==> src/rtl/physics_pkg.sv <==
// Shared types and saturation helpers for the node integration datapath.
package physics_pkg;

    typedef enum logic [1:0] {
        IDLE,
        COLLECT,
        DONE
    } integrator_state_t;

    // Clamp a wide signed value into the range of a w-bit signed number.
    function automatic logic signed [31:0] sat_val(input logic signed [31:0] x, input int w);
        logic signed [31:0] hi;
        logic signed [31:0] lo;
        hi = (32'sd1 <<< (w - 1)) - 32'sd1;
        lo = -(32'sd1 <<< (w - 1));
        if (x > hi)
            return hi;
        else if (x < lo)
            return lo;
        else
            return x;
    endfunction

    function automatic logic sat_hit(input logic signed [31:0] x, input int w);
        return (sat_val(x, w) != x);
    endfunction

endpackage

==> src/rtl/node_integrate_unit.sv <==
// One semi-implicit Euler step for a single node: gravity on y, velocity first,
// then position from the new velocity, both saturated.
module node_integrate_unit
    import physics_pkg::*;
#(
    parameter int POSITION_SIZE = 8,
    parameter int VELOCITY_SIZE = 8,
    parameter int FORCE_SIZE    = 8,
    parameter int ACCEL_SHIFT   = 2,
    parameter int VEL_SHIFT     = 1,
    parameter int GRAVITY_Y     = -4
) (
    input  logic [POSITION_SIZE-1:0] px_i,
    input  logic [POSITION_SIZE-1:0] py_i,
    input  logic [VELOCITY_SIZE-1:0] vx_i,
    input  logic [VELOCITY_SIZE-1:0] vy_i,
    input  logic [FORCE_SIZE-1:0]    fx_i,
    input  logic [FORCE_SIZE-1:0]    fy_i,
    output logic [POSITION_SIZE-1:0] px_o,
    output logic [POSITION_SIZE-1:0] py_o,
    output logic [VELOCITY_SIZE-1:0] vx_o,
    output logic [VELOCITY_SIZE-1:0] vy_o,
    output logic                     sat_o
);

    logic signed [31:0] ax, ay;
    logic signed [31:0] vx_s, vy_s, vx_c, vy_c;
    logic signed [31:0] px_s, py_s, px_c, py_c;

    // Everything is widened to 32 bits so no intermediate can wrap.
    always_comb begin
        ax   = 32'($signed(fx_i));
        ay   = 32'($signed(fy_i)) + GRAVITY_Y;
        vx_s = 32'($signed(vx_i)) + (ax >>> ACCEL_SHIFT);
        vy_s = 32'($signed(vy_i)) + (ay >>> ACCEL_SHIFT);
        vx_c = sat_val(vx_s, VELOCITY_SIZE);
        vy_c = sat_val(vy_s, VELOCITY_SIZE);
        px_s = 32'($signed(px_i)) + (vx_c >>> VEL_SHIFT);
        py_s = 32'($signed(py_i)) + (vy_c >>> VEL_SHIFT);
        px_c = sat_val(px_s, POSITION_SIZE);
        py_c = sat_val(py_s, POSITION_SIZE);
        vx_o = vx_c[VELOCITY_SIZE-1:0];
        vy_o = vy_c[VELOCITY_SIZE-1:0];
        px_o = px_c[POSITION_SIZE-1:0];
        py_o = py_c[POSITION_SIZE-1:0];
        sat_o = sat_hit(vx_s, VELOCITY_SIZE) | sat_hit(vy_s, VELOCITY_SIZE) |
                sat_hit(px_s, POSITION_SIZE) | sat_hit(py_s, POSITION_SIZE);
    end

endmodule

==> src/rtl/node_integrator.sv <==
// Owns the car-body node state and integrates it one node per force beat,
// pulsing step_done once every node of the step has been updated.
module node_integrator
    import physics_pkg::*;
#(
    parameter int NUM_NODES     = 10,
    parameter int POSITION_SIZE = 8,
    parameter int VELOCITY_SIZE = 8,
    parameter int FORCE_SIZE    = 8,
    parameter int ACCEL_SHIFT   = 2,
    parameter int VEL_SHIFT     = 1,
    parameter int GRAVITY_Y     = -4
) (
    input  logic                                            clk_in,
    input  logic                                            rst_in,
    input  logic                                            load_valid_in,
    input  logic [1:0][NUM_NODES-1:0][POSITION_SIZE-1:0]    init_nodes,
    input  logic [1:0][NUM_NODES-1:0][VELOCITY_SIZE-1:0]    init_velocities,
    input  logic                                            start_in,
    input  logic [FORCE_SIZE-1:0]                           force_x_in,
    input  logic [FORCE_SIZE-1:0]                           force_y_in,
    input  logic                                            force_valid_in,
    output logic [1:0][NUM_NODES-1:0][POSITION_SIZE-1:0]    nodes,
    output logic [1:0][NUM_NODES-1:0][VELOCITY_SIZE-1:0]    velocities,
    output logic                                            busy,
    output logic                                            step_done,
    output logic                                            sat_flag
);

    localparam int IW = (NUM_NODES > 1) ? $clog2(NUM_NODES) : 1;
    localparam logic [IW-1:0] LAST = IW'(NUM_NODES - 1);

    integrator_state_t state_q, state_d;
    logic [IW-1:0] idx_q, idx_d;
    logic [1:0][NUM_NODES-1:0][POSITION_SIZE-1:0] pos_q, pos_d;
    logic [1:0][NUM_NODES-1:0][VELOCITY_SIZE-1:0] vel_q, vel_d;
    logic sat_q, sat_d;

    logic [POSITION_SIZE-1:0] u_px, u_py;
    logic [VELOCITY_SIZE-1:0] u_vx, u_vy;
    logic                     u_sat;

    node_integrate_unit #(
        .POSITION_SIZE(POSITION_SIZE),
        .VELOCITY_SIZE(VELOCITY_SIZE),
        .FORCE_SIZE   (FORCE_SIZE),
        .ACCEL_SHIFT  (ACCEL_SHIFT),
        .VEL_SHIFT    (VEL_SHIFT),
        .GRAVITY_Y    (GRAVITY_Y)
    ) u_unit (
        .px_i (pos_q[0][idx_q]),
        .py_i (pos_q[1][idx_q]),
        .vx_i (vel_q[0][idx_q]),
        .vy_i (vel_q[1][idx_q]),
        .fx_i (force_x_in),
        .fy_i (force_y_in),
        .px_o (u_px),
        .py_o (u_py),
        .vx_o (u_vx),
        .vy_o (u_vy),
        .sat_o(u_sat)
    );

    always_comb begin
        state_d = state_q;
        idx_d   = idx_q;
        pos_d   = pos_q;
        vel_d   = vel_q;
        sat_d   = sat_q;
        case (state_q)
            IDLE: begin
                // Load wins over a same-cycle start; that start is dropped.
                if (load_valid_in) begin
                    pos_d = init_nodes;
                    vel_d = init_velocities;
                    sat_d = 1'b0;
                end else if (start_in) begin
                    idx_d   = '0;
                    state_d = COLLECT;
                end
            end
            COLLECT: begin
                if (force_valid_in) begin
                    pos_d[0][idx_q] = u_px;
                    pos_d[1][idx_q] = u_py;
                    vel_d[0][idx_q] = u_vx;
                    vel_d[1][idx_q] = u_vy;
                    sat_d           = sat_q | u_sat;
                    if (idx_q == LAST) begin
                        idx_d   = '0;
                        state_d = DONE;
                    end else begin
                        idx_d = idx_q + IW'(1);
                    end
                end
            end
            DONE:    state_d = IDLE;
            default: state_d = IDLE;
        endcase
    end

    always_ff @(posedge clk_in) begin
        if (rst_in) begin
            state_q <= IDLE;
            idx_q   <= '0;
            pos_q   <= '0;
            vel_q   <= '0;
            sat_q   <= 1'b0;
        end else begin
            state_q <= state_d;
            idx_q   <= idx_d;
            pos_q   <= pos_d;
            vel_q   <= vel_d;
            sat_q   <= sat_d;
        end
    end

    assign nodes      = pos_q;
    assign velocities = vel_q;
    assign busy       = (state_q == COLLECT);
    assign step_done  = (state_q == DONE);
    assign sat_flag   = sat_q;

endmodule

==> config.mk <==
export PLATFORM = ihp-sg13g2
export DESIGN_NAME = node_integrator
export DESIGN_NICKNAME = d
export VERILOG_FILES = /design/src/rtl/physics_pkg.sv /design/src/rtl/node_integrate_unit.sv /design/src/rtl/node_integrator.sv
export SDC_FILE = /design/constraint.sdc
export NUM_CORES = 1
export LEC_CHECK = 0
export ABC_AREA = 1
export BUFFER_PORTS_ARGS = -buffer_cell sg13g2_buf_2
export CORE_UTILIZATION = 40
export DETAILED_ROUTE_END_ITERATION = 6
export PLACE_DENSITY = 0.62
export SLEW_MARGIN = 5
export SYNTH_ARGS = -nofsm -noshare
export SYNTH_HDL_FRONTEND = slang
export SYNTH_SLANG_ARGS = --single-unit
export TNS_END_PERCENT = 100
==> constraint.sdc <==
create_clock -name clk_in -period 4.87 [get_ports clk_in]
set_input_delay 0.2435 -clock clk_in [delete_from_list [all_inputs] [get_ports clk_in]]
set_output_delay 0.2435 -clock clk_in [all_outputs]
set_load 0.01 [all_outputs]
==> results of run 1 <==
## worst max-delay path: cells and delay by family, from the launching register on
kind | cells | cell delay, ps
xor+xnor | 1 | 110
flops | 1 | 240
buf+inv | 4 | 790
simple gates | 24 | 2650
compound gates | 4 | 470
## cells in the mapped netlist, types with 21 or more instances
| library cell | number | area (um2) |
|---|---|---|
| a21oi_2 | 130 | 1890 |
| buf_1 | 217 | 1570 |
| nor2_1 | 62 | 450 |
| dfrbpq_1 | 327 | 16000 |
| nand2_1 | 320 | 2320 |
| a221oi_1 | 31 | 450 |
| nand2_2 | 191 | 2080 |
| xor2_1 | 27 | 392 |
| inv_1 | 57 | 310 |
| buf_8 | 31 | 731 |
| nand3_1 | 42 | 381 |
| a21oi_1 | 524 | 4750 |
| o21ai_1 | 320 | 2900 |
| a22oi_1 | 111 | 1200 |
| a21o_1 | 21 | 267 |
## registers in the layout, summed over array words and instances (netlist names)
register and count:
idx_q 4, velocities 160, nodes 160, state_q 2, sat_flag 1
## per-stage QoR
stage / utilization / hold slack, ps
floorplan: - / 307
global placement: 0.492 / 315
detailed placement: 0.492 / 315
CTS: 0.520 / 114
global route: 0.521 / 112
finish: 0.521 / 171
## power by group
part	switching, W	internal (W)	total [W]
sequential	0.000294	0.00419	0.00449
combinational	0.00197	0.000838	0.00281
clock	0.000898	0.00170	0.00260
## path summary, 6_finish.rpt
| check | start | end | cells past startpoint |
|---|---|---|---|
| setup / recovery | idx_q[1] | nodes[128] | 33 |
| hold / removal | init_nodes[137] | nodes[137] | 3 |
| setup reg to reg | idx_q[1] | nodes[128] | 33 |
| hold reg to reg | velocities[9] | velocities[9] | 2 |
## cell type report
| cell class | count | area (um2) | area share |
|---|---|---|---|
| tie | 327 | 2370 | 0.0496 |
| clock inverter | 1 | 5.44 | 0.000114 |
| sequential | 327 | 16000 | 0.335 |
| timing repair buffer | 997 | 8470 | 0.177 |
| inverter | 67 | 437 | 0.00914 |
| clock buffer | 57 | 2590 | 0.0540 |
| antenna | 1 | 5.44 | 0.000114 |
| multi-input combinational | 1859 | 18000 | 0.375 |
## kinds of logic after synthesis
family | share of synthesized area
AO/OA/AOI/OAI | 0.309
XOR/XNOR | 0.0164
buffers and inverters | 0.0832
flip-flops | 0.432
other | 0.000196
AND/OR/NAND/NOR | 0.159
## per-layer routing
metal	vias up	GRT usage	share of wire
Metal1	10900	-	-
Metal2	11600	0.390	0.46
Metal3	1356	0.276	0.46
Metal4	66	0.00908	0.073
Metal5	-	0.000207	0.0043
## layout by cell type (no fill, tap or decap), types with 5 or more instances in the layout
cell type  netlist  layout
a21o_1          21      21
a21oi_1        524     524
a21oi_2        130     130
a221oi_1        31      31
a22oi_1        111     111
buf_1          217     328
buf_16           1      57
buf_2           15     665
dfrbpq_1       327     327
inv_1           57      58
nand2_1        320     319
nand2_2        191     192
nand2b_1         9       9
nand3_1         42      42
nand4_1         18      18
nor2_1          62      62
nor2_2           9       9
nor2b_1          9       9
nor3_1           5       5
o21ai_1        320     320
or2_1            9       9
tiehi            1     327
xnor2_1         15      15
xor2_1          27      27
## timing repair
action,CTS,global route
endpoints found under the setup margin,0,112
resized for setup,0,1
setup buffers,0,10
==> impl_metrics.yaml, run 1 <==
floorplan:
  die_x_um: 339
  tap_cells: 0
  io_pins: 664
  start_util: 0.404
  rows: 80
  core_mm2: 0.0919
  die_y_um: 339
  dieArea_mm2: 0.115
setup_path:
  max_stage_delay_ps: 350
  path_class: "register to register"
  path_common_cell: "nand2_2"
  worstPathMaxFanout: 8
  worstSetupStartpointType: "register"
  end_kind: "register"
  crit_slowest_cell: "nor2_1"
  arrival_ps: 4570
  r2r_slack_ps: 460
  critPathRequiredTime_ps: 5040
timing:
  post-route-period-util: 0.905
  worst_pin_slew_ps: 724
  hold_violations: 0
  rsz0062_at_grt: "false"
  finalCriticalPeriod_ps: 4410
  final-setup-viol-count: 0
  slew_headroom: 0.711
  tns_ps: 0
  drv_slew: 0
  skew_ps: 11.9
  drv_fanout: 0
  fin_ws_ps: 462
  max_freq_mhz: 227
clock_network:
  numCtsBuffers: 50
  cts_tree: "built"
  clock_tree.root_cell: "buf_16"
  clk_latency_ps: 290
  htree_levels: 3
  cts_sinks: 327
  clk_pin_slew_ps: 30
  clockBufferDepth: 3
  ctsHoldBuffers: 0
routing:
  metal2_length_um: 70300
  drt_iter0_drc: 2229
  wl_um: 153000
  drc: 0
  post_drt_via_cell_ratio: 6.58
  vias: 23900
  metal4_wirelength_um: 11200
  route.metal3.wl_um: 70700
  wl_per_cell_um: 42.0
  drt_pre_antenna_iters: 5
  drt.antenna.violating_nets: 0
yosys:
  synth.avg_cell_area_um2: 14.7
  ys_ff_latch: 327
  synth-seq-area-share: 0.432
  netlist_instances: 2529
  synth_ff_type: "dfrbpq_1"
  synth_area_mm2: 0.0371
  ys_warn_count: 1
  synth.distinct_cells: 33
flow_run:
  drv_cap: 0
place:
  portBuffers: 659
  pre_cts_ws_ps: 225
  place_inst: 3567
  gp_congestion: 0.638
  placed_area_mm2: 0.0452
  dpl.hpwl_um: 126000
power:
  power_per_cell_area_mw_per_mm2: 207
  vdd_drop_max_v: 0.00633
  leakage_nw: 2990
  p_total_w: 0.00990
worst_hold_path:
  hp-class: "input pin to register"
global_routing:
  antenna_found_initial: 1
  grt_pass1_vias: 22900
  overflow: 0
  grt_pass1_wl_um: 208000
  track_usage: 0.166
  grt_max_degree: 9
outcome:
  outcome: "finished, final reports clean"
finish:
  design_area_mm2: 0.0479
  syn_to_final_growth_pct: 29.1
  final_nets: 3970
  n_fill_cell: 5519
  instances_no_fill: 3636
  drive_gt1_frac: 0.294
(Power assumes the default switching activity.)
==> run 2, diff against run 1 <==
--- a/config.mk
+++ b/config.mk
@@ -7,9 +7,11 @@
 export LEC_CHECK = 0
 export ABC_AREA = 1
 export BUFFER_PORTS_ARGS = -buffer_cell sg13g2_buf_2
+export CELL_PAD_IN_SITES_DETAIL_PLACEMENT = 1
+export CELL_PAD_IN_SITES_GLOBAL_PLACEMENT = 1
 export CORE_UTILIZATION = 40
 export DETAILED_ROUTE_END_ITERATION = 6
-export PLACE_DENSITY = 0.62
+export PLACE_DENSITY = 0.79
 export SLEW_MARGIN = 5
 export SYNTH_ARGS = -nofsm -noshare
 export SYNTH_HDL_FRONTEND = slang
==> impl_metrics.yaml, run 2 (synthesis gave the netlist of run 1 again) <==
global_routing:
  overflow: 0
  grt_pass1_wl_um: 222000
  grt_max_degree: 9
  antenna_found_initial: 0
  track_usage: 0.176
  grt_pass1_vias: 24000
clock_network:
  cts_sinks: 327
  ctsHoldBuffers: 0
  clockBufferDepth: 3
  clk_pin_slew_ps: 30
  numCtsBuffers: 50
  clk_latency_ps: 290
  cts_tree: "built"
  cts_resized: 0
  htree_levels: 3
  clock_tree.root_cell: "buf_16"
setup_path:
  worstPathMaxFanout: 8
  path_common_cell: "nand2_2"
  arrival_ps: 4790
  crit_slowest_cell: "nand3_1"
  end_kind: "register"
  worstSetupStartpointType: "register"
  critPathRequiredTime_ps: 5030
  path_class: "register to register"
  max_stage_delay_ps: 360
floorplan:
  die_y_um: 339
  dieArea_mm2: 0.115
  core_mm2: 0.0919
  rows: 80
  tap_cells: 0
  start_util: 0.404
  die_x_um: 339
  io_pins: 664
finish:
  final_common_cell: "buf_2"
  regArea_mm2: 0.0160
  n_fill_cell: 6648
  instances_no_fill: 3639
  final_nets: 3974
  n_antenna_cell: 0
  multi_input_area_mm2: 0.0180
  syn_to_final_growth_pct: 29.2
  post-route-util: 0.521
  drive_gt1_frac: 0.294
  layout_common_cells: "664 x buf_2, 524 x a21oi_1, 331 x buf_1"
timing:
  fin_ws_ps: 246
  whs_ps: 170
  drv_fanout: 0
  finalCriticalPeriod_ps: 4620
  post-route-period-util: 0.950
  slew_headroom: 0.679
  worst_pin_slew_ps: 804
  max_freq_mhz: 216
  drv_slew: 0
  hold_violations: 0
  tns_ps: 0
  final-setup-viol-count: 0
  skew_ps: 9.32
power:
  vdd_drop_max_v: 0.00515
  power_per_cell_area_mw_per_mm2: 209
  leakage_nw: 2640
routing:
  post_drt_via_cell_ratio: 6.62
  drt.antenna.violating_nets: 0
  vias: 24100
  wl_um: 162000
  wl_per_cell_um: 44.5
  metal4_wirelength_um: 11800
  drt_pre_antenna_iters: 5
  route.metal3.wl_um: 72800
  metal2_length_um: 76700
  drc: 0
  drt_iter0_drc: 1955
place:
  dpl.hpwl_um: 132000
  place_inst: 3568
  gp_congestion: 0.649
  pre_cts_ws_ps: 17.8
  portBuffers: 659
worst_hold_path:
  hp-class: "input pin to register"
outcome:
  outcome: "finished, final reports clean"
flow_run:
  drv_cap: 0
run 2: cell types whose count changed in the layout (fill, tap and decap cells not counted):
cell,change
buf_1,+3
buf_8,+1
nand2_2,-1
nand2_1,+1
buf_4,+1
antennanp,-1
buf_2,-1
run 2: what timing repair did:
item	4_1_cts	5_1_grt
setup buffers	3	10
endpoints found under the hold margin	0	0
pin swaps	1	1
setup endpoints to repair	7	100
run 2: through the flow:
stage / cell area [um2] / total power, W
floorplan: 39400 / 0.00611
global placement: 45200 / 0.00720
detailed placement: 45200 / 0.00728
CTS: 47800 / 0.00988
global route: 47900 / 0.0103
finish: 47900 / 0.00999
run 2: report_power, final:
group          internal, W  switching [W]  total (W)
Sequential         0.00419       0.000288    0.00448
Clock              0.00170       0.000917    0.00262
Combinational     0.000845        0.00204    0.00289
Total              0.00674        0.00325    0.00999
run 2: final cells by class:
cell class / count / share of cell area
multi-input combinational: 1859 / 0.375
sequential: 327 / 0.334
timing repair buffer: 1001 / 0.178
clock buffer: 57 / 0.0540
tie: 327 / 0.0495
inverter: 67 / 0.00913
clock inverter: 1 / 0.000114
run 2: worst paths after layout:
| kind | cells past startpoint | slack [ps] | from | end |
|---|---|---|---|---|
| worst min-delay path | 3 | 170 | init_velocities[117] | velocities[117] |
| worst max register to register | 35 | 250 | idx_q[0] | nodes[52] |
| worst min register to register | 2 | 340 | velocities[1] | velocities[1] |
| worst max-delay path | 35 | 250 | idx_q[0] | nodes[52] |
run 2: critical path: cells and delay by family (launching register included):
family,cells,cell delay [ps]
simple gates,25,2610
buf+inv,6,1070
xor+xnor,1,200
compound gates,3,370
flops,1,250
run 2: routing by layer:
layer | vias to the layer above | part of all wire | track usage
Metal2 | 11800 | 0.47 | 0.420
Metal5 | - | 0.0043 | 0.00139
Metal3 | 1338 | 0.45 | 0.283
Metal1 | 10900 | - | -
Metal4 | 45 | 0.073 | 0.0143
==> run 3, diff against run 2 <==
--- a/config.mk
+++ b/config.mk
@@ -15,5 +15,6 @@
 export SLEW_MARGIN = 5
 export SYNTH_ARGS = -nofsm -noshare
 export SYNTH_HDL_FRONTEND = slang
+export SYNTH_HIERARCHICAL = 1
 export SYNTH_SLANG_ARGS = --single-unit
 export TNS_END_PERCENT = 100
==> impl_metrics.yaml, run 3 <==
setup_path:
  path_class: "register to register"
  arrival_ps: 4670
  path_common_cell: "nand2_2"
  end_kind: "register"
  max_stage_delay_ps: 610
  r2r_slack_ps: 370
  worstPathMaxFanout: 7
  worstSetupStartpointType: "register"
  critPathRequiredTime_ps: 5030
  crit_slowest_cell: "nor2b_1"
place:
  dpl.hpwl_um: 134000
  placed_area_mm2: 0.0495
  gp_congestion: 0.619
  portBuffers: 659
  place_inst: 4466
yosys:
  synth_top_area_frac: 0.379
  ys_warn_count: 4
  synthTopCellsByCount: "976 x nand2_1, 667 x nor2_1, 327 x dfrbpq_1"
  synth-compound-area-share: 0.0915
  synth.avg_cell_area_um2: 12.4
  yosysMostFrequentCell: "nand2_1"
  ys_ff_latch: 327
  synthSimpleGateAreaFrac: 0.401
  netlist_instances: 3407
  yosysTopAreaCell: "dfrbpq_1"
  synth_ff_type: "dfrbpq_1"
  muxShareOfSynthArea: 0
  synth_area_mm2: 0.0423
  synth.distinct_cells: 30
  synth_comb_area_leader: "simple AND/OR/NAND/NOR gates"
  yosys-top-cells-area: "dfrbpq_1 38%, nand2_1 17%, nor2_1 11%"
  synth-seq-area-share: 0.379
  synth-xor-area-share: 0.0172
timing:
  max_freq_mhz: 222
  drv_slew: 0
  drv_fanout: 0
  post-route-period-util: 0.925
  rsz0062_at_grt: "false"
  finalCriticalPeriod_ps: 4500
  skew_ps: 15.5
  whs_ps: 172
  tns_ps: 0
  hold_violations: 0
  final-setup-viol-count: 0
  slew_headroom: 0.689
  worst_pin_slew_ps: 779
finish:
  final_common_cell: "nand2_1"
  instances_no_fill: 4533
  drive_gt1_frac: 0.196
  n_fill_cell: 8058
  syn_to_final_growth_pct: 23.4
  n_antenna_cell: 0
  regArea_mm2: 0.0160
  design_area_mm2: 0.0522
  multi_input_area_mm2: 0.0216
  layout_common_cells: "976 x nand2_1, 669 x buf_2, 667 x nor2_1"
  final_nets: 4868
routing:
  drt.antenna.violating_nets: 0
  wl_um: 160000
  wl_per_cell_um: 35.2
  post_drt_via_cell_ratio: 5.53
  metal2_length_um: 73500
  route.metal3.wl_um: 81400
  drc: 0
  drt_pre_antenna_iters: 4
  metal4_wirelength_um: 4570
  vias: 25100
  drt_iter0_drc: 1546
clock_network:
  htree_levels: 3
  numCtsBuffers: 50
  clk_latency_ps: 300
  cts_sinks: 327
  clockBufferDepth: 3
  ctsHoldBuffers: 0
  cts_tree: "built"
  clk_pin_slew_ps: 30
  clock_tree.root_cell: "buf_16"
worst_hold_path:
  hp-class: "input pin to register"
flow_run:
  drv_cap: 0
outcome:
  outcome: "finished, final reports clean"
power:
  leakage_nw: 3050
  vdd_drop_max_v: 0.0151
  power_per_cell_area_mw_per_mm2: 165
  p_total_w: 0.00860
global_routing:
  grt_pass1_vias: 26000
  grt_pass1_wl_um: 221000
  antenna_found_initial: 0
  overflow: 0
  grt_max_degree: 9
  track_usage: 0.155
floorplan:
  start_util: 0.406
  io_pins: 664
  rows: 85
  die_y_um: 360
  tap_cells: 0
  core_mm2: 0.104
  die_x_um: 360
  dieArea_mm2: 0.130
## run 3: timing repair
item	in CTS	in global routing
setup endpoints to repair	0	87
resized for setup	0	10
setup buffers	0	9
## run 3: final timing paths
| kind | from | endpoint | depth (start not counted) |
|---|---|---|---|
| setup / recovery | idx_q[0] | nodes[96] | 40 |
| hold / removal | rst_in | nodes[147] | 2 |
| setup reg to reg | idx_q[0] | nodes[96] | 40 |
| hold reg to reg | nodes[71] | nodes[71] | 2 |
## run 3: cells by family after synthesis
logic type             count (synthesis)
other                                  1
buffers and inverters                439
flip-flops                           327
AND/OR/NAND/NOR                     2166
XOR/XNOR                              50
AO/OA/AOI/OAI                        424
## run 3: where the power goes
group | total, W | switching (W) | internal (W)
clock network | 0.00263 | 0.000927 | 0.00170
logic | 0.00186 | 0.00112 | 0.000740
registers | 0.00411 | 0.000146 | 0.00396
## run 3: layout make-up
cell class,count,area share
Tie cell,327,0.0455
Timing Repair Buffer,991,0.163
Clock inverter,1,0.000104
Multi-Input combinational cell,2640,0.414
Clock buffer,57,0.0495
Sequential cell,327,0.307
Inverter,190,0.0215
## run 3: layer usage
layer   global-route usage  up-vias  share of wire
Metal2               0.337    11800           0.46
Metal4             0.00265       12          0.029
Metal1                   -    12700              -
Metal3               0.284      590           0.51
Metal5                   0        -         0.0014
## run 3: worst max-delay path, delay by kind of cell (launching register included)
kind / cells / cell delay (ps)
flip-flops: 1 / 270
buffers and inverters: 5 / 890
AO/OA/AOI/OAI: 3 / 290
AND/OR/NAND/NOR: 31 / 2770
XOR/XNOR: 1 / 140
## run 3: metrics by stage
| step | util | worst slack [ps] |
|---|---|---|
| 3_3_place_gp | 0.474 | 362 |
| 2_1_floorplan | - | 1670 |
| 4_1_cts | 0.499 | 87.8 |
| 5_1_grt | 0.501 | 1.16 |
| 6_report | 0.501 | 367 |
| 3_5_place_dp | 0.474 | 140 |
